This run uses the ASAP7 PDK with modified .lib files. The gates' delay, capacitance and power values were changed, so the results differ from those of the original ASAP7. The other PDK files (.lef, .gds, wire RC) are unchanged.

<file path="src/rtl/axi4_bresp_scheduler.sv">
// rtl/axi4_bresp_scheduler.sv - age-ordered AXI4 write-response queue with in-order/OOO/QoS B-channel scheduling
module axi4_bresp_scheduler #(
    parameter int ID_WIDTH  = 4,
    parameter int DEPTH     = 8,
    parameter int QOS_WIDTH = 4,
    localparam int CW       = $clog2(DEPTH + 1),
    localparam int IW       = $clog2(DEPTH)
) (
    input  logic                 aclk,
    input  logic                 aresetn,
    input  logic [1:0]           resp_mode,
    input  logic [1:0]           qos_mode,
    input  logic                 push_valid,
    output logic                 push_ready,
    input  logic [ID_WIDTH-1:0]  push_id,
    input  logic [1:0]           push_resp,
    input  logic [QOS_WIDTH-1:0] push_qos,
    output logic                 bvalid,
    input  logic                 bready,
    output logic [ID_WIDTH-1:0]  bid,
    output logic [1:0]           bresp,
    output logic [CW-1:0]        occupancy
);

    // Slot 0 is the oldest entry; slots at or above count are don't-care.
    logic [ID_WIDTH-1:0]  q_id   [DEPTH];
    logic [1:0]           q_resp [DEPTH];
    logic [QOS_WIDTH-1:0] q_qos  [DEPTH];
    logic [CW-1:0]        count;

    logic [DEPTH-1:0]     eligible;
    logic [IW-1:0]        sel_idx;
    logic [IW-1:0]        wr_idx;
    logic                 found;
    logic                 better;
    logic [QOS_WIDTH-1:0] best_qos;
    logic [ID_WIDTH-1:0]  best_id;
    logic                 ooo_on;
    logic                 qos_on;
    logic                 do_load;
    logic                 do_push;

    assign ooo_on     = (resp_mode == 2'b10) || (resp_mode == 2'b11);
    assign qos_on     = (qos_mode == 2'b10) || (qos_mode == 2'b11);
    assign push_ready = (count < CW'(DEPTH));
    assign do_push    = push_valid && push_ready;
    assign do_load    = (count != '0) && (!bvalid || bready);
    assign wr_idx     = IW'(count - CW'(do_load));
    assign occupancy  = count;

    // Only the oldest entry of each ID may be issued, keeping same-ID responses in order.
    always_comb begin
        eligible = '0;
        for (int i = 0; i < DEPTH; i++) begin
            eligible[i] = (CW'(i) < count);
            for (int j = 0; j < i; j++) begin
                if (q_id[j] == q_id[i]) begin
                    eligible[i] = 1'b0;
                end
            end
        end
    end

    // Eligible IDs are unique, so the lowest-ID tie-break is always decisive.
    always_comb begin
        sel_idx  = '0;
        found    = 1'b0;
        better   = 1'b0;
        best_qos = '0;
        best_id  = '0;
        if (ooo_on) begin
            for (int i = 0; i < DEPTH; i++) begin
                if (eligible[i]) begin
                    if (!found) begin
                        better = 1'b1;
                    end else if (qos_on) begin
                        better = (q_qos[i] > best_qos) ||
                                 ((q_qos[i] == best_qos) && (q_id[i] < best_id));
                    end else begin
                        better = (q_id[i] < best_id);
                    end
                    if (better) begin
                        found    = 1'b1;
                        sel_idx  = IW'(i);
                        best_qos = q_qos[i];
                        best_id  = q_id[i];
                    end
                end
            end
        end
    end

    always_ff @(posedge aclk or negedge aresetn) begin
        if (!aresetn) begin
            count  <= '0;
            bvalid <= 1'b0;
            bid    <= '0;
            bresp  <= '0;
            for (int i = 0; i < DEPTH; i++) begin
                q_id[i]   <= '0;
                q_resp[i] <= '0;
                q_qos[i]  <= '0;
            end
        end else begin
            if (do_load) begin
                for (int i = 0; i < DEPTH - 1; i++) begin
                    if (IW'(i) >= sel_idx) begin
                        q_id[i]   <= q_id[i+1];
                        q_resp[i] <= q_resp[i+1];
                        q_qos[i]  <= q_qos[i+1];
                    end
                end
            end
            // Append lands after the collapse so it targets the post-removal tail.
            if (do_push) begin
                q_id[wr_idx]   <= push_id;
                q_resp[wr_idx] <= push_resp;
                q_qos[wr_idx]  <= push_qos;
            end

            if (do_load) begin
                bvalid <= 1'b1;
                bid    <= q_id[sel_idx];
                bresp  <= q_resp[sel_idx];
            end else if (bready) begin
                bvalid <= 1'b0;
            end

            case ({do_push, do_load})
                2'b10:   count <= count + 1'b1;
                2'b01:   count <= count - 1'b1;
                default: count <= count;
            endcase
        end
    end

endmodule

</file>
<file path="config.mk">
export PLATFORM = asap7
export DESIGN_NAME = axi4_bresp_scheduler
export DESIGN_NICKNAME = d
export VERILOG_FILES = /design/src/rtl/axi4_bresp_scheduler.sv
export SDC_FILE = /design/constraint.sdc
export NUM_CORES = 1
export LEC_CHECK = 0
export BUFFER_PORTS_ARGS = -buffer_cell BUFx4_ASAP7_75t_R
export CORE_ASPECT_RATIO = 0.6
export CORE_MARGIN = 1
export CORE_UTILIZATION = 44
export CORNER = WC
export DETAILED_ROUTE_END_ITERATION = 16
export PLACE_DENSITY = 0.67
export SETUP_SLACK_MARGIN = 20.0
export SYNTH_ARGS = -nofsm -noshare
export SYNTH_HDL_FRONTEND = slang
export SYNTH_SLANG_ARGS = --single-unit
export WC_NLDM_LIB_FILES = /design/modified/asap7sc7p5t_AO_RVT_SS_nldm_211120.lib /design/modified/asap7sc7p5t_INVBUF_RVT_SS_nldm_220122.lib /design/modified/asap7sc7p5t_OA_RVT_SS_nldm_211120.lib /design/modified/asap7sc7p5t_SIMPLE_RVT_SS_nldm_211120.lib /design/modified/asap7sc7p5t_SEQ_RVT_SS_nldm_220123.lib
</file>
<file path="constraint.sdc">
# times in ps, capacitances in fF
create_clock -name aclk -period 5860 [get_ports aclk]
set_input_delay 586 -clock aclk [delete_from_list [all_inputs] [get_ports aclk]]
set_output_delay 586 -clock aclk [all_outputs]
set_load 0.5 [all_outputs]
</file>
<file path="asap7_excerpts/config.mk">
# Excerpt of asap7/config.mk
# The design's config.mk overrides what is set with ?=.
export DONT_USE_CELLS          = *x1p*_ASAP7* *xp*_ASAP7*
export DONT_USE_CELLS          += SDF* ICG*
export PLACE_DENSITY ?= 0.60
export MIN_ROUTING_LAYER       ?= M2
export MIN_CLK_ROUTING_LAYER   ?= M4
export MAX_ROUTING_LAYER       ?= M7
</file>
<file path="asap7_excerpts/tech.lef">
# Excerpt of asap7/lef/asap7_tech_1x_201209.lef
LAYER M1
  TYPE ROUTING ;
  DIRECTION VERTICAL ;
  PITCH 0.036 ;
  WIDTH 0.018 ;
END M1
LAYER M2
  TYPE ROUTING ;
  DIRECTION HORIZONTAL ;
  WIDTH 0.018 ;
  PITCH 0.045 0.036 ;
END M2
LAYER M3
  TYPE ROUTING ;
  DIRECTION VERTICAL ;
  PITCH 0.036 ;
  WIDTH 0.018 ;
END M3
LAYER M4
  TYPE ROUTING ;
  DIRECTION HORIZONTAL ;
  PITCH 0.048 ;
  WIDTH 0.024 ;
END M4
LAYER M5
  TYPE ROUTING ;
  DIRECTION VERTICAL ;
  PITCH 0.048 ;
  WIDTH 0.024 ;
END M5
LAYER M6
  TYPE ROUTING ;
  DIRECTION HORIZONTAL ;
  PITCH 0.064 ;
  WIDTH 0.032 ;
END M6
LAYER M7
  TYPE ROUTING ;
  DIRECTION VERTICAL ;
  PITCH 0.064 ;
  WIDTH 0.032 ;
  TYPE ROUTING ;
  DIRECTION VERTICAL ;
END M7
# Excerpt of asap7/lef/asap7sc7p5t_28_R_1x_220121a.lef
SITE asap7sc7p5t
  CLASS CORE ;
  SIZE 0.054 BY 0.270 ;
END asap7sc7p5t
</file>
<file path="asap7_excerpts/setRC.tcl">
# Excerpt of asap7/setRC.tcl
# kohm/um and fF/um, for estimates until the routed wires are extracted.
set_layer_rc -layer M2 -resistance 4.62311E-02 -capacitance 1.84542E-01
set_layer_rc -layer M3 -resistance 3.63251E-02 -capacitance 1.53955E-01
set_layer_rc -layer M4 -resistance 2.03083E-02 -capacitance 1.89434E-01
set_layer_rc -layer M5 -resistance 1.93005E-02 -capacitance 1.71593E-01
set_layer_rc -layer M6 -resistance 1.18619E-02 -capacitance 1.76146E-01
set_layer_rc -layer M7 -resistance 1.25311E-02 -capacitance 1.47030E-01
set_wire_rc -signal -resistance 3.23151E-02 -capacitance 1.73323E-01
set_wire_rc -clock -resistance 5.13971E-02 -capacitance 1.44549E-01
</file>
<file path="asap7_excerpts/modified/cells.lib">
/* Modified .lib (not the original ASAP7 values) */
/* An excerpt, not the whole library; the values are the modified ones that the flow read. Cells:
   for some kinds of gate, the type with the most total area after synthesis of run 1. It also
   covers part of the worst setup path after layout of run 1. Some of that path's arcs have their
   delay table, with only the index points near the path's slews and loads. Of an arc's conditions,
   only those that set its delay on the path are kept. Further tables are examples, with their first
   few index points only. All files have the units and conditions of the first. Everything else is
   left out. */
/* /design/modified/asap7sc7p5t_AO_RVT_SS_nldm_211120.lib (modified) */
library (asap7sc7p5t_AO_RVT_SS_nldm_211120) {
  delay_model : table_lookup;
  capacitive_load_unit (1,ff);
  leakage_power_unit : "1pW";
  time_unit : "1ps";
  voltage_unit : "1V";
  nom_voltage : 0.63;
  lu_table_template (delay_template_7x7_x1) {
    variable_1 : input_net_transition;
    variable_2 : total_output_net_capacitance;
  }
  cell (AO21x1_ASAP7_75t_R) {
    area : 0.08748;
    leakage_power () {
      value : 797.785;
    }
    pin (Y) {
      direction : output;
      function : "(A1 * A2) + (B)";
    }
    pin (A1) {
      direction : input;
      capacitance : 0.514506;
      rise_capacitance : 0.514506;
      fall_capacitance : 0.50706;
    }
    pin (A2) {
      direction : input;
      capacitance : 0.528252;
      rise_capacitance : 0.528014;
      fall_capacitance : 0.528252;
    }
    pin (B) {
      direction : input;
      capacitance : 0.529141;
      rise_capacitance : 0.525341;
      fall_capacitance : 0.529141;
    }
  }
  cell (AOI211x1_ASAP7_75t_R) {
    area : 0.17496;
    pin (Y) {
      direction : output;
      function : "(!A1 * !B * !C) + (!A2 * !B * !C)";
      timing () {
        related_pin : "B";
        timing_sense : negative_unate;
        timing_type : combinational;
        when : "(!A1 * A2 * !C)";
        cell_rise (delay_template_7x7_x1) {
          index_1 ("10, 20, 40");
          index_2 ("2.88, 5.76");
          values ( \
            "42.3954, 70.5496", \
            "44.8746, 72.9885", \
            "49.5912, 77.8646" \
          );
        }
      }
    }
    pin (A1) {
      direction : input;
      capacitance : 0.760731;
      rise_capacitance : 0.758134;
      fall_capacitance : 0.760731;
    }
    pin (A2) {
      direction : input;
      capacitance : 0.842862;
      rise_capacitance : 0.833361;
      fall_capacitance : 0.842862;
    }
    pin (B) {
      direction : input;
      capacitance : 0.820116;
      rise_capacitance : 0.811382;
      fall_capacitance : 0.820116;
    }
    pin (C) {
      direction : input;
      capacitance : 0.904409;
      rise_capacitance : 0.904409;
      fall_capacitance : 0.901558;
    }
  }
}
/* /design/modified/asap7sc7p5t_INVBUF_RVT_SS_nldm_220122.lib (modified) */
library (asap7sc7p5t_INVBUF_RVT_SS_nldm_211120) {
  lu_table_template (delay_template_7x7_x1) {
    variable_1 : input_net_transition;
    variable_2 : total_output_net_capacitance;
  }
  cell (BUFx2_ASAP7_75t_R) {
    area : 0.0729;
    leakage_power () {
      value : 961.809;
    }
    pin (Y) {
      direction : output;
      function : "A";
      timing () {
        related_pin : "A";
        timing_sense : positive_unate;
        timing_type : combinational;
        cell_rise (delay_template_7x7_x1) {
          index_1 ("20, 40, 80, 160");
          index_2 ("5.76, 11.52, 23.04, 46.08");
          values ( \
            "56.4983, 80.0478, 126.669, 219.665", \
            "65.1097, 88.5536, 135.187, 228.201", \
            "78.2987, 101.908, 148.388, 241.395", \
            "96.4992, 120.251, 166.721, 259.552" \
          );
        }
      }
    }
    pin (A) {
      direction : input;
      capacitance : 0.52676;
      rise_capacitance : 0.52676;
      fall_capacitance : 0.52663;
    }
  }
  cell (INVx1_ASAP7_75t_R) {
    area : 0.04374;
    leakage_power () {
      value : 360.651;
    }
    pin (Y) {
      direction : output;
      function : "!A";
      timing () {
        related_pin : "A";
        timing_sense : negative_unate;
        timing_type : combinational;
        cell_rise (delay_template_7x7_x1) {
          index_1 ("5, 10");
          index_2 ("0.72, 1.44, 2.88");
          values ( \
            "11.029, 16.2319, 26.5054", \
            "12.9931, 18.2319, 28.5171" \
          );
        }
      }
    }
    pin (A) {
      direction : input;
      capacitance : 0.654006;
      rise_capacitance : 0.654006;
      fall_capacitance : 0.653267;
    }
  }
}
/* /design/modified/asap7sc7p5t_OA_RVT_SS_nldm_211120.lib (modified) */
library (asap7sc7p5t_OA_RVT_SS_nldm_211120) {
  lu_table_template (delay_template_7x7_x1) {
    variable_1 : input_net_transition;
    variable_2 : total_output_net_capacitance;
  }
  power_lut_template (power_template_7x7_x1) {
    variable_1 : input_transition_time;
    variable_2 : total_output_net_capacitance;
  }
  cell (OA211x2_ASAP7_75t_R) {
    area : 0.11664;
    leakage_power () {
      value : 1661.09;
    }
    pin (Y) {
      direction : output;
      function : "(A1 * B * C) + (A2 * B * C)";
      timing () {
        related_pin : "C";
        timing_sense : positive_unate;
        timing_type : combinational;
        when : "(A1 * A2 * B)";
        cell_fall (delay_template_7x7_x1) {
          index_1 ("20, 40");
          index_2 ("1.44, 2.88");
          values ( \
            "78.9351, 87.1777", \
            "88.659, 96.8554" \
          );
        }
      }
      internal_power () {
        related_pin : "C";
        when : "(!A1 * A2 * B)";
        rise_power (power_template_7x7_x1) {
          index_1 ("5, 10, 20");
          index_2 ("1.44, 2.88");
          values ( \
            "0.131226, 0.134665", \
            "0.130609, 0.134058", \
            "0.129522, 0.133245" \
          );
        }
      }
    }
    pin (A1) {
      direction : input;
      capacitance : 0.402741;
      rise_capacitance : 0.400548;
      fall_capacitance : 0.402741;
    }
    pin (A2) {
      direction : input;
      capacitance : 0.428449;
      rise_capacitance : 0.428449;
      fall_capacitance : 0.428048;
    }
    pin (B) {
      direction : input;
      capacitance : 0.324798;
      rise_capacitance : 0.324798;
      fall_capacitance : 0.320342;
    }
    pin (C) {
      direction : input;
      capacitance : 0.333889;
      rise_capacitance : 0.333889;
      fall_capacitance : 0.327759;
    }
  }
}
/* /design/modified/asap7sc7p5t_SIMPLE_RVT_SS_nldm_211120.lib (modified) */
library (asap7sc7p5t_SIMPLE_RVT_SS_nldm_211120) {
  lu_table_template (delay_template_7x7_x1) {
    variable_1 : input_net_transition;
    variable_2 : total_output_net_capacitance;
  }
  power_lut_template (power_template_7x7_x1) {
    variable_1 : input_transition_time;
    variable_2 : total_output_net_capacitance;
  }
  cell (AND4x1_ASAP7_75t_R) {
    area : 0.10206;
    leakage_power () {
      value : 1258.89;
    }
    pin (Y) {
      direction : output;
      function : "(A * B * C * D)";
      timing () {
        related_pin : "A";
        timing_sense : positive_unate;
        timing_type : combinational;
        cell_rise (delay_template_7x7_x1) {
          index_1 ("5, 10");
          index_2 ("0.72, 1.44");
          values ( \
            "39.5745, 46.1542", \
            "40.6234, 47.1796" \
          );
        }
      }
    }
    pin (A) {
      direction : input;
      capacitance : 0.613898;
      rise_capacitance : 0.613167;
      fall_capacitance : 0.613898;
    }
    pin (B) {
      direction : input;
      capacitance : 0.567145;
      rise_capacitance : 0.567145;
      fall_capacitance : 0.557367;
    }
    pin (C) {
      direction : input;
      capacitance : 0.563113;
      rise_capacitance : 0.563113;
      fall_capacitance : 0.551634;
    }
    pin (D) {
      direction : input;
      capacitance : 0.584394;
      rise_capacitance : 0.584394;
      fall_capacitance : 0.57143;
    }
  }
  cell (MAJx2_ASAP7_75t_R) {
    area : 0.13122;
    leakage_power () {
      value : 2125.61;
    }
    pin (Y) {
      direction : output;
      function : "(A * B) + (A * C) + (B * C)";
      timing () {
        related_pin : "A";
        timing_sense : positive_unate;
        timing_type : combinational;
        cell_rise (delay_template_7x7_x1) {
          index_1 ("5, 10");
          index_2 ("1.44, 2.88, 5.76");
          values ( \
            "28.539, 33.8396, 43.0186", \
            "29.9119, 35.1977, 44.3878" \
          );
        }
      }
    }
    pin (A) {
      direction : input;
      capacitance : 0.472498;
      rise_capacitance : 0.472255;
      fall_capacitance : 0.472498;
    }
    pin (B) {
      direction : input;
      capacitance : 0.889296;
      rise_capacitance : 0.882155;
      fall_capacitance : 0.889296;
    }
    pin (C) {
      direction : input;
      capacitance : 0.750228;
      rise_capacitance : 0.750228;
      fall_capacitance : 0.748777;
    }
  }
  cell (NAND2x1_ASAP7_75t_R) {
    area : 0.08748;
    leakage_power () {
      value : 775.124;
    }
    pin (Y) {
      direction : output;
      function : "(!A) + (!B)";
      timing () {
        related_pin : "A";
        timing_sense : negative_unate;
        timing_type : combinational;
        cell_fall (delay_template_7x7_x1) {
          index_1 ("160, 320");
          index_2 ("2.88, 5.76, 11.52, 23.04");
          values ( \
            "44.3308, 61.5737, 89.2555, 137.035", \
            "56.7262, 80.6922, 116.252, 171.967" \
          );
        }
      }
    }
    pin (A) {
      direction : input;
      capacitance : 0.989642;
      rise_capacitance : 0.989642;
      fall_capacitance : 0.954889;
    }
    pin (B) {
      direction : input;
      capacitance : 0.989155;
      rise_capacitance : 0.989057;
      fall_capacitance : 0.989155;
    }
  }
  cell (NOR2x1_ASAP7_75t_R) {
    area : 0.08748;
    leakage_power () {
      value : 1257.85;
    }
    pin (Y) {
      direction : output;
      function : "(!A * !B)";
      timing () {
        related_pin : "A";
        timing_sense : negative_unate;
        timing_type : combinational;
        cell_rise (delay_template_7x7_x1) {
          index_1 ("5, 10");
          index_2 ("0.72, 1.44, 2.88");
          values ( \
            "12.1319, 16.1775, 24.1803", \
            "13.5518, 17.6274, 25.6632" \
          );
        }
      }
    }
    pin (A) {
      direction : input;
      capacitance : 0.968411;
      rise_capacitance : 0.940485;
      fall_capacitance : 0.968411;
    }
    pin (B) {
      direction : input;
      capacitance : 0.984324;
      rise_capacitance : 0.984324;
      fall_capacitance : 0.982549;
    }
  }
  cell (OR3x1_ASAP7_75t_R) {
    area : 0.08748;
    leakage_power () {
      value : 516.748;
    }
    pin (Y) {
      direction : output;
      function : "(A) + (B) + (C)";
      timing () {
        related_pin : "C";
        timing_sense : positive_unate;
        timing_type : combinational;
        cell_rise (delay_template_7x7_x1) {
          index_1 ("160, 320");
          index_2 ("0.72, 1.44");
          values ( \
            "47.8342, 52.6567", \
            "61.7173, 66.9869" \
          );
        }
      }
    }
    pin (A) {
      direction : input;
      capacitance : 0.58213;
      rise_capacitance : 0.58213;
      fall_capacitance : 0.581345;
    }
    pin (B) {
      direction : input;
      capacitance : 0.541557;
      rise_capacitance : 0.534568;
      fall_capacitance : 0.541557;
    }
    pin (C) {
      direction : input;
      capacitance : 0.542109;
      rise_capacitance : 0.532639;
      fall_capacitance : 0.542109;
    }
  }
  cell (TIEHIx1_ASAP7_75t_R) {
    area : 0.04374;
    leakage_power () {
      value : 0.485264;
    }
    pin (H) {
      direction : output;
      function : "1";
    }
  }
  cell (XNOR2x2_ASAP7_75t_R) {
    area : 0.16038;
    leakage_power () {
      value : 2656.77;
    }
    pin (Y) {
      direction : output;
      function : "(A * B) + (!A * !B)";
      timing () {
        related_pin : "A";
        timing_sense : positive_unate;
        timing_type : combinational;
        when : "B";
        cell_rise (delay_template_7x7_x1) {
          index_1 ("5, 10, 20");
          index_2 ("1.44, 2.88");
          values ( \
            "25.4585, 30.1568", \
            "26.515, 31.215", \
            "28.5974, 33.2888" \
          );
        }
      }
      internal_power () {
        related_pin : "B";
        when : "!A";
        rise_power (power_template_7x7_x1) {
          index_1 ("5, 10, 20");
          index_2 ("1.44, 2.88");
          values ( \
            "0.261884, 0.26562", \
            "0.259488, 0.263145", \
            "0.257124, 0.260803" \
          );
        }
      }
    }
    pin (A) {
      direction : input;
      capacitance : 0.920235;
      rise_capacitance : 0.919405;
      fall_capacitance : 0.920235;
    }
    pin (B) {
      direction : input;
      capacitance : 0.875967;
      rise_capacitance : 0.875967;
      fall_capacitance : 0.789121;
    }
  }
}
/* /design/modified/asap7sc7p5t_SEQ_RVT_SS_nldm_220123.lib (modified) */
library (asap7sc7p5t_SEQ_RVT_SS_nldm_220123) {
  lu_table_template (delay_template_7x7) {
    variable_1 : input_net_transition;
    variable_2 : total_output_net_capacitance;
  }
  power_lut_template (passive_power_template_7x1) {
    variable_1 : input_transition_time;
  }
  cell (DFFASRHQNx1_ASAP7_75t_R) {
    area : 0.37908;
    leakage_power () {
      value : 2923.2;
    }
    pin (QN) {
      direction : output;
      function : "IQN";
      timing () {
        related_pin : "CLK";
        timing_sense : non_unate;
        timing_type : rising_edge;
        cell_rise (delay_template_7x7) {
          index_1 ("5, 10");
          index_2 ("0.72, 1.44");
          values ( \
            "60.3289, 66.8335", \
            "61.8025, 68.3189" \
          );
        }
      }
    }
    pin (CLK) {
      direction : input;
      capacitance : 0.403603;
      rise_capacitance : 0.403603;
      fall_capacitance : 0.403058;
      internal_power () {
        when : "(!D * !RESETN * !SETN * !QN)";
        rise_power (passive_power_template_7x1) {
          index_1 ("5, 10");
          values ( \
            "0.235617, 0.233873" \
          );
        }
      }
    }
    pin (D) {
      direction : input;
      capacitance : 0.490864;
      rise_capacitance : 0.490864;
      fall_capacitance : 0.485174;
    }
    pin (RESETN) {
      direction : input;
      capacitance : 0.654743;
      rise_capacitance : 0.654743;
      fall_capacitance : 0.651991;
    }
    pin (SETN) {
      direction : input;
      capacitance : 0.954561;
      rise_capacitance : 0.954561;
      fall_capacitance : 0.954087;
    }
    ff (IQN,IQNN) {
      clear : "!SETN";
      clocked_on : "CLK";
      next_state : "!D";
      preset : "!RESETN";
    }
  }
}
</file>
# results with the modified .lib
* Use of the excerpt's cells after synthesis of run 1
Cells by type:
- DFFASRHQNx1 | number 91, area 34.496 um^2
- XNOR2x2 | number 96, area 15.396 um^2
- OA211x2 | number 101, area 11.781 um^2
- AO21x1 | number 99, area 8.661 um^2
- NAND2x1 | number 89, area 7.786 um^2
- BUFx2 | number 98, area 7.144 um^2
- OR3x1 | number 74, area 6.474 um^2
- INVx1 | number 88, area 3.849 um^2
- AND4x1 | number 36, area 3.674 um^2
- NOR2x1 | number 34, area 2.974 um^2
- AOI211x1 | number 13, area 2.274 um^2
- MAJx2 | number 16, area 2.100 um^2
- TIEHIx1 | number 1, area 0.044 um^2
- other types (33) | number 431, area 53.975 um^2
- total | number 1267, area 160.628 um^2

* Worst setup path after layout of run 1, arc by arc
Loads are pin plus wire capacitance. Wire resistance can move a delay away from a plain table lookup.
Launch: kind input-to-reg, arrival at the input port 586.0 ps
Arcs:
- BUFx4 | pins A->Y, edge in and out fall->fall, wire delay to the input 0.1 ps, slew at the input 0.2 ps, fanout 19, load 17.80 fF, cell delay 74.4 ps
- AO32x1 | pins B2->Y, edge in and out fall->fall, wire delay to the input 3.5 ps, slew at the input 78.6 ps, fanout 9, load 5.14 fF, cell delay 92.9 ps
- OA211x2 | pins A1->Y, edge in and out fall->fall, wire delay to the input 1.4 ps, slew at the input 66.7 ps, fanout 3, load 2.44 fF, cell delay 87.9 ps
- OA33x2 | pins A3->Y, edge in and out fall->fall, wire delay to the input 0.4 ps, slew at the input 42.4 ps, fanout 1, load 0.59 fF, cell delay 86.1 ps
- OR5x2 | pins E->Y, edge in and out fall->fall, wire delay to the input 0.0 ps, slew at the input 29.3 ps, fanout 4, load 6.09 fF, cell delay 103.7 ps
- NAND3x2 | pins B->Y, edge in and out fall->rise, wire delay to the input 1.0 ps, slew at the input 55.4 ps, fanout 15, load 11.12 fF, cell delay 61.6 ps
- OAI21x1 | pins A1->Y, edge in and out rise->fall, wire delay to the input 1.1 ps, slew at the input 104.6 ps, fanout 11, load 8.33 fF, cell delay 90.0 ps
- OA211x2 | pins B->Y, edge in and out fall->fall, wire delay to the input 1.1 ps, slew at the input 175.5 ps, fanout 1, load 1.01 fF, cell delay 140.2 ps
- OAI21x1 | pins A2->Y, edge in and out fall->rise, wire delay to the input 0.1 ps, slew at the input 35.4 ps, fanout 1, load 0.38 fF, cell delay 25.7 ps
- OA211x2 | pins B->Y, edge in and out rise->rise, wire delay to the input 0.0 ps, slew at the input 42.2 ps, fanout 2, load 1.96 fF, cell delay 66.7 ps
- OR3x1 | pins B->Y, edge in and out rise->rise, wire delay to the input 0.1 ps, slew at the input 35.6 ps, fanout 15, load 11.84 fF, cell delay 92.1 ps
- NAND2x1 | pins A->Y, edge in and out rise->fall, wire delay to the input 2.9 ps, slew at the input 166.8 ps, fanout 11, load 7.83 fF, cell delay 71.9 ps
- [... 11 more ...]
- OR5x1 | pins E->Y, edge in and out fall->fall, wire delay to the input 0.0 ps, slew at the input 26.0 ps, fanout 2, load 2.02 fF, cell delay 79.2 ps
- OA211x2 | pins C->Y, edge in and out fall->fall, wire delay to the input 0.3 ps, slew at the input 37.8 ps, fanout 2, load 2.39 fF, cell delay 92.8 ps
- AOI211x1 | pins B->Y, edge in and out fall->rise, wire delay to the input 0.5 ps, slew at the input 38.6 ps, fanout 8, load 5.32 fF, cell delay 73.0 ps
- OA21x2 | pins A2->Y, edge in and out rise->rise, wire delay to the input 0.5 ps, slew at the input 145.8 ps, fanout 2, load 1.55 fF, cell delay 81.3 ps
- OA33x2 | pins A3->Y, edge in and out rise->rise, wire delay to the input 0.1 ps, slew at the input 31.1 ps, fanout 1, load 1.04 fF, cell delay 53.6 ps
- AOI221x1 | pins B2->Y, edge in and out rise->fall, wire delay to the input 0.1 ps, slew at the input 23.4 ps, fanout 2, load 1.94 fF, cell delay 35.0 ps
- AOI211x1 | pins C->Y, edge in and out fall->rise, wire delay to the input 0.2 ps, slew at the input 70.1 ps, fanout 1, load 0.68 fF, cell delay 32.4 ps
- BUFx2 | pins A->Y, edge in and out rise->rise, wire delay to the input 0.0 ps, slew at the input 43.3 ps, fanout 22, load 17.82 fF, cell delay 110.0 ps
- OA21x2 | pins A1->Y, edge in and out rise->rise, wire delay to the input 8.3 ps, slew at the input 180.4 ps, fanout 29, load 25.89 fF, cell delay 194.5 ps
- OA31x2 | pins B1->Y, edge in and out rise->rise, wire delay to the input 1.6 ps, slew at the input 265.7 ps, fanout 20, load 23.37 fF, cell delay 209.1 ps
- OR3x1 | pins C->Y, edge in and out rise->rise, wire delay to the input 13.0 ps, slew at the input 247.2 ps, fanout 1, load 0.53 fF, cell delay 54.1 ps
- OA211x2 | pins B->Y, edge in and out rise->rise, wire delay to the input 0.0 ps, slew at the input 17.7 ps, fanout 1, load 0.56 fF, cell delay 50.1 ps
At the end point: data arrival time 3504.0 ps, data required time 5941.2 ps, path slack 2437.2 ps

# results with the modified .lib
==> results.json, run 1 <==
{
  "cts_hold_buf": 0,
  "clkSinkCount": 91,
  "synth_top_area_share_pct": 21.5,
  "final-setup-viol-count": 0,
  "critical_path.max_fanout": 29,
  "yosys.area.top_type": "DFFASRHQNx1",
  "die_area_sq_um": 448,
  "min_path_type": "reg -> reg",
  "status": "complete, no violations",
  "tightest_slew_ps": 278,
  "fillers": 1808,
  "design_area_sq_um": 163,
  "holdPathEnd": "q_resp[14]",
  "drv_slew": 0,
  "grt_max_degree": 55,
  "fin_ws_ps": 2437,
  "yosysMostFrequentCell": "OA211x2",
  "cts_max_level": 3,
  "grt_first_pass_wirelength_microns": 6500,
  "cts.repair.resized": 0,
  "gp_congestion": 0.613,
  "clock_latency_ps": 111,
  "die_w_microns": 26.7,
  "synthFlopType": "DFFASRHQNx1",
  "wl_per_cell_microns": 3.19,
  "viasPerCell": 9.47,
  "final_antenna_net_count": 0,
  "arrival_ps": 3504,
  "synth-seq-cells": 91,
  "endpoint_kind": "flop",
  "synth_common_cells": "101 x OA211x2, 99 x AO21x1, 98 x BUFx2, 96 x XNOR2x2, 91 x DFFASRHQNx1",
  "hp-start": "q_resp[14]",
  "synth_cells": 1267,
  "crit_slowest_cell": "OA31x2",
  "syn_area_per_cell_sq_um": 0.127,
  "dpl-instance-area_sq_um": 161,
  "cts_tree": "built",
  "final_util_pct": 45.4,
  "antenna_cells": 0,
  "rows": 54,
  "root_buffer": "BUFx8",
  "reg2regPathDepth": 39,
  "relSlewSlack_pct": 13.1,
  "synth_area_leaders": "DFFASRHQNx1 21%, XNOR2x2 9.6%, OA211x2 7.3%, AO21x1 5.4%, NAND2x1 4.8%",
  "start_util_pct": 44.7,
  "wl_microns": 4430,
  "worstSetupPathType": "in -> reg",
  "io_pins": 30,
  "syn_area_sq_um": 161,
  "drt_iter0_drc": 389,
  "drt-pass1-iter-count": 5,
  "fin_worst_skew_ps": 7.66,
  "crit_path_start_kind": "input pin",
  "overflow": 0,
  "fmaxAchievable_mhz": 292,
  "period_minus_slack_ps": 3423,
  "grt.total_usage_pct": 11.8,
  "post-dp-hpwl_microns": 3220,
  "crit_path_frequent_cell": "OA211x2",
  "max_stage_delay_ps": 209,
  "ys_types": 46,
  "area_growth_pct": 1.41,
  "min_period_over_period_pct": 58.4,
  "drc": 0,
  "clk_pin_slew_worst_paths_ps": 34,
  "hold_path_depth": 2,
  "final_nets": 1294,
  "tns_ps": 0,
  "rsz0062_at_grt": "false",
  "timing.rr.end": "q_qos[14]",
  "drv_cap": 0,
  "worstPathRequired_ps": 5941,
  "cts_made_buffers": 9,
  "cts_buffer_depth": 2,
  "port_buffers": 27,
  "drive_gt1_share_pct": 36.5,
  "post_cts.repair.setup_buffers": 0,
  "hold_violations": 0,
  "rr_startpoint": "occupancy[1]",
  "yosysSeqAreaShare_pct": 21.5,
  "coreArea_sq_um": 359,
  "die_h_microns": 16.8,
  "ys_warn_count": 1,
  "ff2ff_setup_slack_ps": 2490,
  "num_vias": 13100,
  "async_flop_share_pct": 100,
  "pre_cts_slack_ps": 2390,
  "grt_pass1_vias": 10900
}
[worst max-delay path: cells and delay by family]
kind            cells  cell delay, ps
buf+inv             3             292
compound gates     24            1985
simple gates        8             592
[state kept, by name, indices dropped and copies added (netlist names)]
signal,flops
q_qos,32
q_id,32
q_resp,16
bresp,2
occupancy,4
bid,4
bvalid,1
[cell type report]
type | count | area [sq um] | area share (%)
flip-flops and latches | 91 | 34.5 | 21.2
inverters | 88 | 3.85 | 2.36
well taps | 108 | 3.15 | 1.93
tie cells | 91 | 3.98 | 2.44
multi-input cells | 955 | 111 | 68.3
clock buffers | 12 | 2.00 | 1.23
clock inverters | 4 | 0.350 | 0.215
repair buffers | 40 | 3.73 | 2.29
[layout by cell type (no fill, tap or decap), types with 33 or more instances in the layout]
master,n
AND2x2,36
AND3x1,33
AND4x1,36
AO21x1,99
DFFASRHQNx1,91
INVx1,88
NAND2x1,89
NOR2x1,34
OA211x2,101
OA21x2,65
OR3x1,74
TIEHIx1,91
XNOR2x2,96
[kinds of logic after synthesis]
family | after synthesis | synth area share (%)
buffers and inverters | 220 | 9.19
AOI/OAI and AO/OA | 437 | 33.4
and+or+nand+nor | 377 | 22.1
adders and majority gates | 16 | 1.31
DFF | 91 | 21.5
other | 1 | 0.0272
xor gates and xnor gates | 125 | 12.5
[worst max-delay path by stage]
stage	start	endpoint	slack (ps)
2_1_floorplan	qos_mode[1]	q_id[20]	3021
3_3_place_gp	qos_mode[1]	q_qos[14]	2407
3_5_place_dp	qos_mode[1]	q_qos[14]	2390
4_1_cts	qos_mode[1]	q_qos[14]	2500
5_1_grt	qos_mode[1]	q_qos[14]	2370
6_report	qos_mode[1]	q_qos[14]	2437
[per-stage QoR]
stage | cells | hold WS [ps]
CTS | 1389 | 101
finish | 1389 | 102
global placement | 1373 | 100
detailed placement | 1373 | 101
global route | 1389 | 103
floorplan | 1357 | 94.3
[per-layer routing]
metal | track usage [%] | up-vias | part of all wire [%] | wire length [microns]
M5 | 1.78 | 2 | 1.6 | 71
M4 | 4.90 | 102 | 17 | 761
M1 | - | 4494 | - | -
M6 | 0 | 0 | 0.090 | 4
M2 | 31.9 | 7375 | 40 | 1770
M3 | 19.6 | 1174 | 41 | 1820
M7 | 0 | - | 0 | 0
Power of run 1 is not shown: default switching activity piles up to over one toggle a cycle in this logic, so the estimate is an artifact.
==> inputs of run 2 (changes only) <==
==> constraint.sdc (replaced) <==
# times in ps, capacitances in fF
create_clock -name aclk -period 3270 [get_ports aclk]
set_input_delay 327 -clock aclk [delete_from_list [all_inputs] [get_ports aclk]]
set_output_delay 327 -clock aclk [all_outputs]
set_load 0.5 [all_outputs]
# results with the modified .lib
==> run 2 against run 1 <==
  * Global-route usage fell by 0.14 points
  * Via count increased by 0.46%
  * Register-to-register slack got worse by 2400 ps
  * Sequential share of layout area fell by 0.16 points
==> results.json, run 2 (synthesis gave the netlist of run 1 again) <==
{
  "status": "complete, no violations",
  "num_vias": 13200,
  "multiInputGateArea_sq_um": 112,
  "cts_hold_buf": 0,
  "final_util_pct": 45.7,
  "wl_microns": 4450,
  "seqCellArea_sq_um": 34.5,
  "crit_path_frequent_cell": "OA211x2",
  "cts_max_level": 3,
  "root_buffer": "BUFx8",
  "die_h_microns": 16.8,
  "crit_path_start_kind": "flop",
  "clock_latency_ps": 112,
  "rr_startpoint": "occupancy[0]",
  "grt_first_pass_wirelength_microns": 6410,
  "drv_slew": 0,
  "gp_congestion": 0.607,
  "drc": 0,
  "relSlewSlack_pct": 16.8,
  "viasPerCell": 9.44,
  "antenna_cells": 0,
  "endpoint_kind": "flop",
  "cts_made_buffers": 9,
  "cts_buffer_depth": 2,
  "overflow": 0,
  "post-dp-hpwl_microns": 3230,
  "fmaxAchievable_mhz": 316,
  "die_area_sq_um": 448,
  "grt.total_usage_pct": 11.7,
  "io_pins": 30,
  "stdcell_count": 1399,
  "min_path_type": "reg -> reg",
  "fin_worst_skew_ps": 7.74,
  "tns_ps": 0,
  "reg2regPathDepth": 39,
  "worstPathRequired_ps": 3374,
  "clkSinkCount": 91,
  "final_antenna_net_count": 0,
  "rsz0062_at_grt": "true",
  "start_util_pct": 44.7,
  "tightest_slew_ps": 266,
  "hp-start": "q_qos[3]",
  "drt-pass1-iter-count": 4,
  "arrival_ps": 3265,
  "timing.rr.end": "bid[0]",
  "drv_cap": 0,
  "holdPathEnd": "q_qos[7]",
  "coreArea_sq_um": 359,
  "port_buffers": 27,
  "top_regs": "q_id x32, q_qos x32, q_resp x16",
  "period_minus_slack_ps": 3161,
  "hold_violations": 0,
  "ff2ff_setup_slack_ps": 109,
  "final_common_cell": "OA211x2",
  "cts.repair.resized": 0,
  "clk_pin_slew_worst_paths_ps": 37,
  "area_growth_pct": 2.17,
  "die_w_microns": 26.7,
  "hold_path_depth": 2,
  "crit_slowest_cell": "OA21x2",
  "min_period_over_period_pct": 96.7,
  "worstSetupPathType": "reg -> reg",
  "final-setup-viol-count": 0,
  "drt_iter0_drc": 370,
  "max_stage_delay_ps": 151,
  "post_cts.repair.setup_buffers": 0,
  "fillers": 1773,
  "rows": 54,
  "critical_path.max_fanout": 15,
  "grt_pass1_vias": 10700,
  "final_nets": 1304,
  "drive_gt1_share_pct": 37.0,
  "layout_common_cells": "101 x OA211x2, 99 x AO21x1, 96 x XNOR2x2, 91 x DFFASRHQNx1, 91 x TIEHIx1",
  "grt_max_degree": 55,
  "dpl.cell_count": 1380,
  "cts_tree": "built",
  "wl_per_cell_microns": 3.18
}
run 2: cell types whose count changed in the layout (fill, tap and decap cells not counted):
cell    previous run  this run
BUFx2             13        19
INVx6              0         2
BUFx3              1         0
INVx5              2         3
INVx3              2         0
BUFx8             11         9
BUFx10             0         2
BUFx5              1         2
BUFx6f             0         2
OA31x2             9        10
run 2: worst max-delay path: cells and delay by family, from the launching register on:
family	cells	cell delay, ps
AOI/OAI and AO/OA	26	1933
and+or+nand+nor	10	711
buffers and inverters	3	356
DFF	1	119
run 2: metal layers:
| layer | GRT usage (%) | wire [microns] | up-vias |
|---|---|---|---|
| M1 | - | - | 4516 |
| M2 | 33.0 | 1860 | 7464 |
| M3 | 19.0 | 1820 | 1169 |
| M4 | 4.13 | 721 | 56 |
| M5 | 1.36 | 45 | 2 |
| M6 | 0 | 0 | 0 |
| M7 | 0 | 0 | - |
run 2: cell type report:
type	instances	share of cell area (%)
clock buffer	11	1.21
sequential	91	21.0
tap	108	1.92
inverter	88	2.35
clock inverter	5	0.329
multi-input combinational	956	68.0
timing repair buffer	49	2.78
tie	91	2.43
run 2: stage by stage:
step | cell area (sq um) | worst slack, ps | hold slack [ps]
after floorplan | 165 | 690 | 94.3
after global placement | 161 | 152 | 98.5
after detailed placement | 161 | 134 | 99.5
after CTS | 164 | 127 | 98.9
after global routing | 164 | 15.8 | 103
final | 164 | 109 | 99.6
run 2: worst max-delay path by stage:
stage	from	endpoint	slack (ps)	cells after the start
5_1_grt	occupancy[0]	bid[0]	16	39
3_5_place_dp	occupancy[0]	q_qos[14]	134	38
4_1_cts	occupancy[0]	q_qos[14]	127	38
6_report	occupancy[0]	bid[0]	109	39
3_3_place_gp	occupancy[0]	q_qos[13]	152	38
2_1_floorplan	qos_mode[1]	q_id[20]	690	42
Power of run 2 is left out for the same reason.
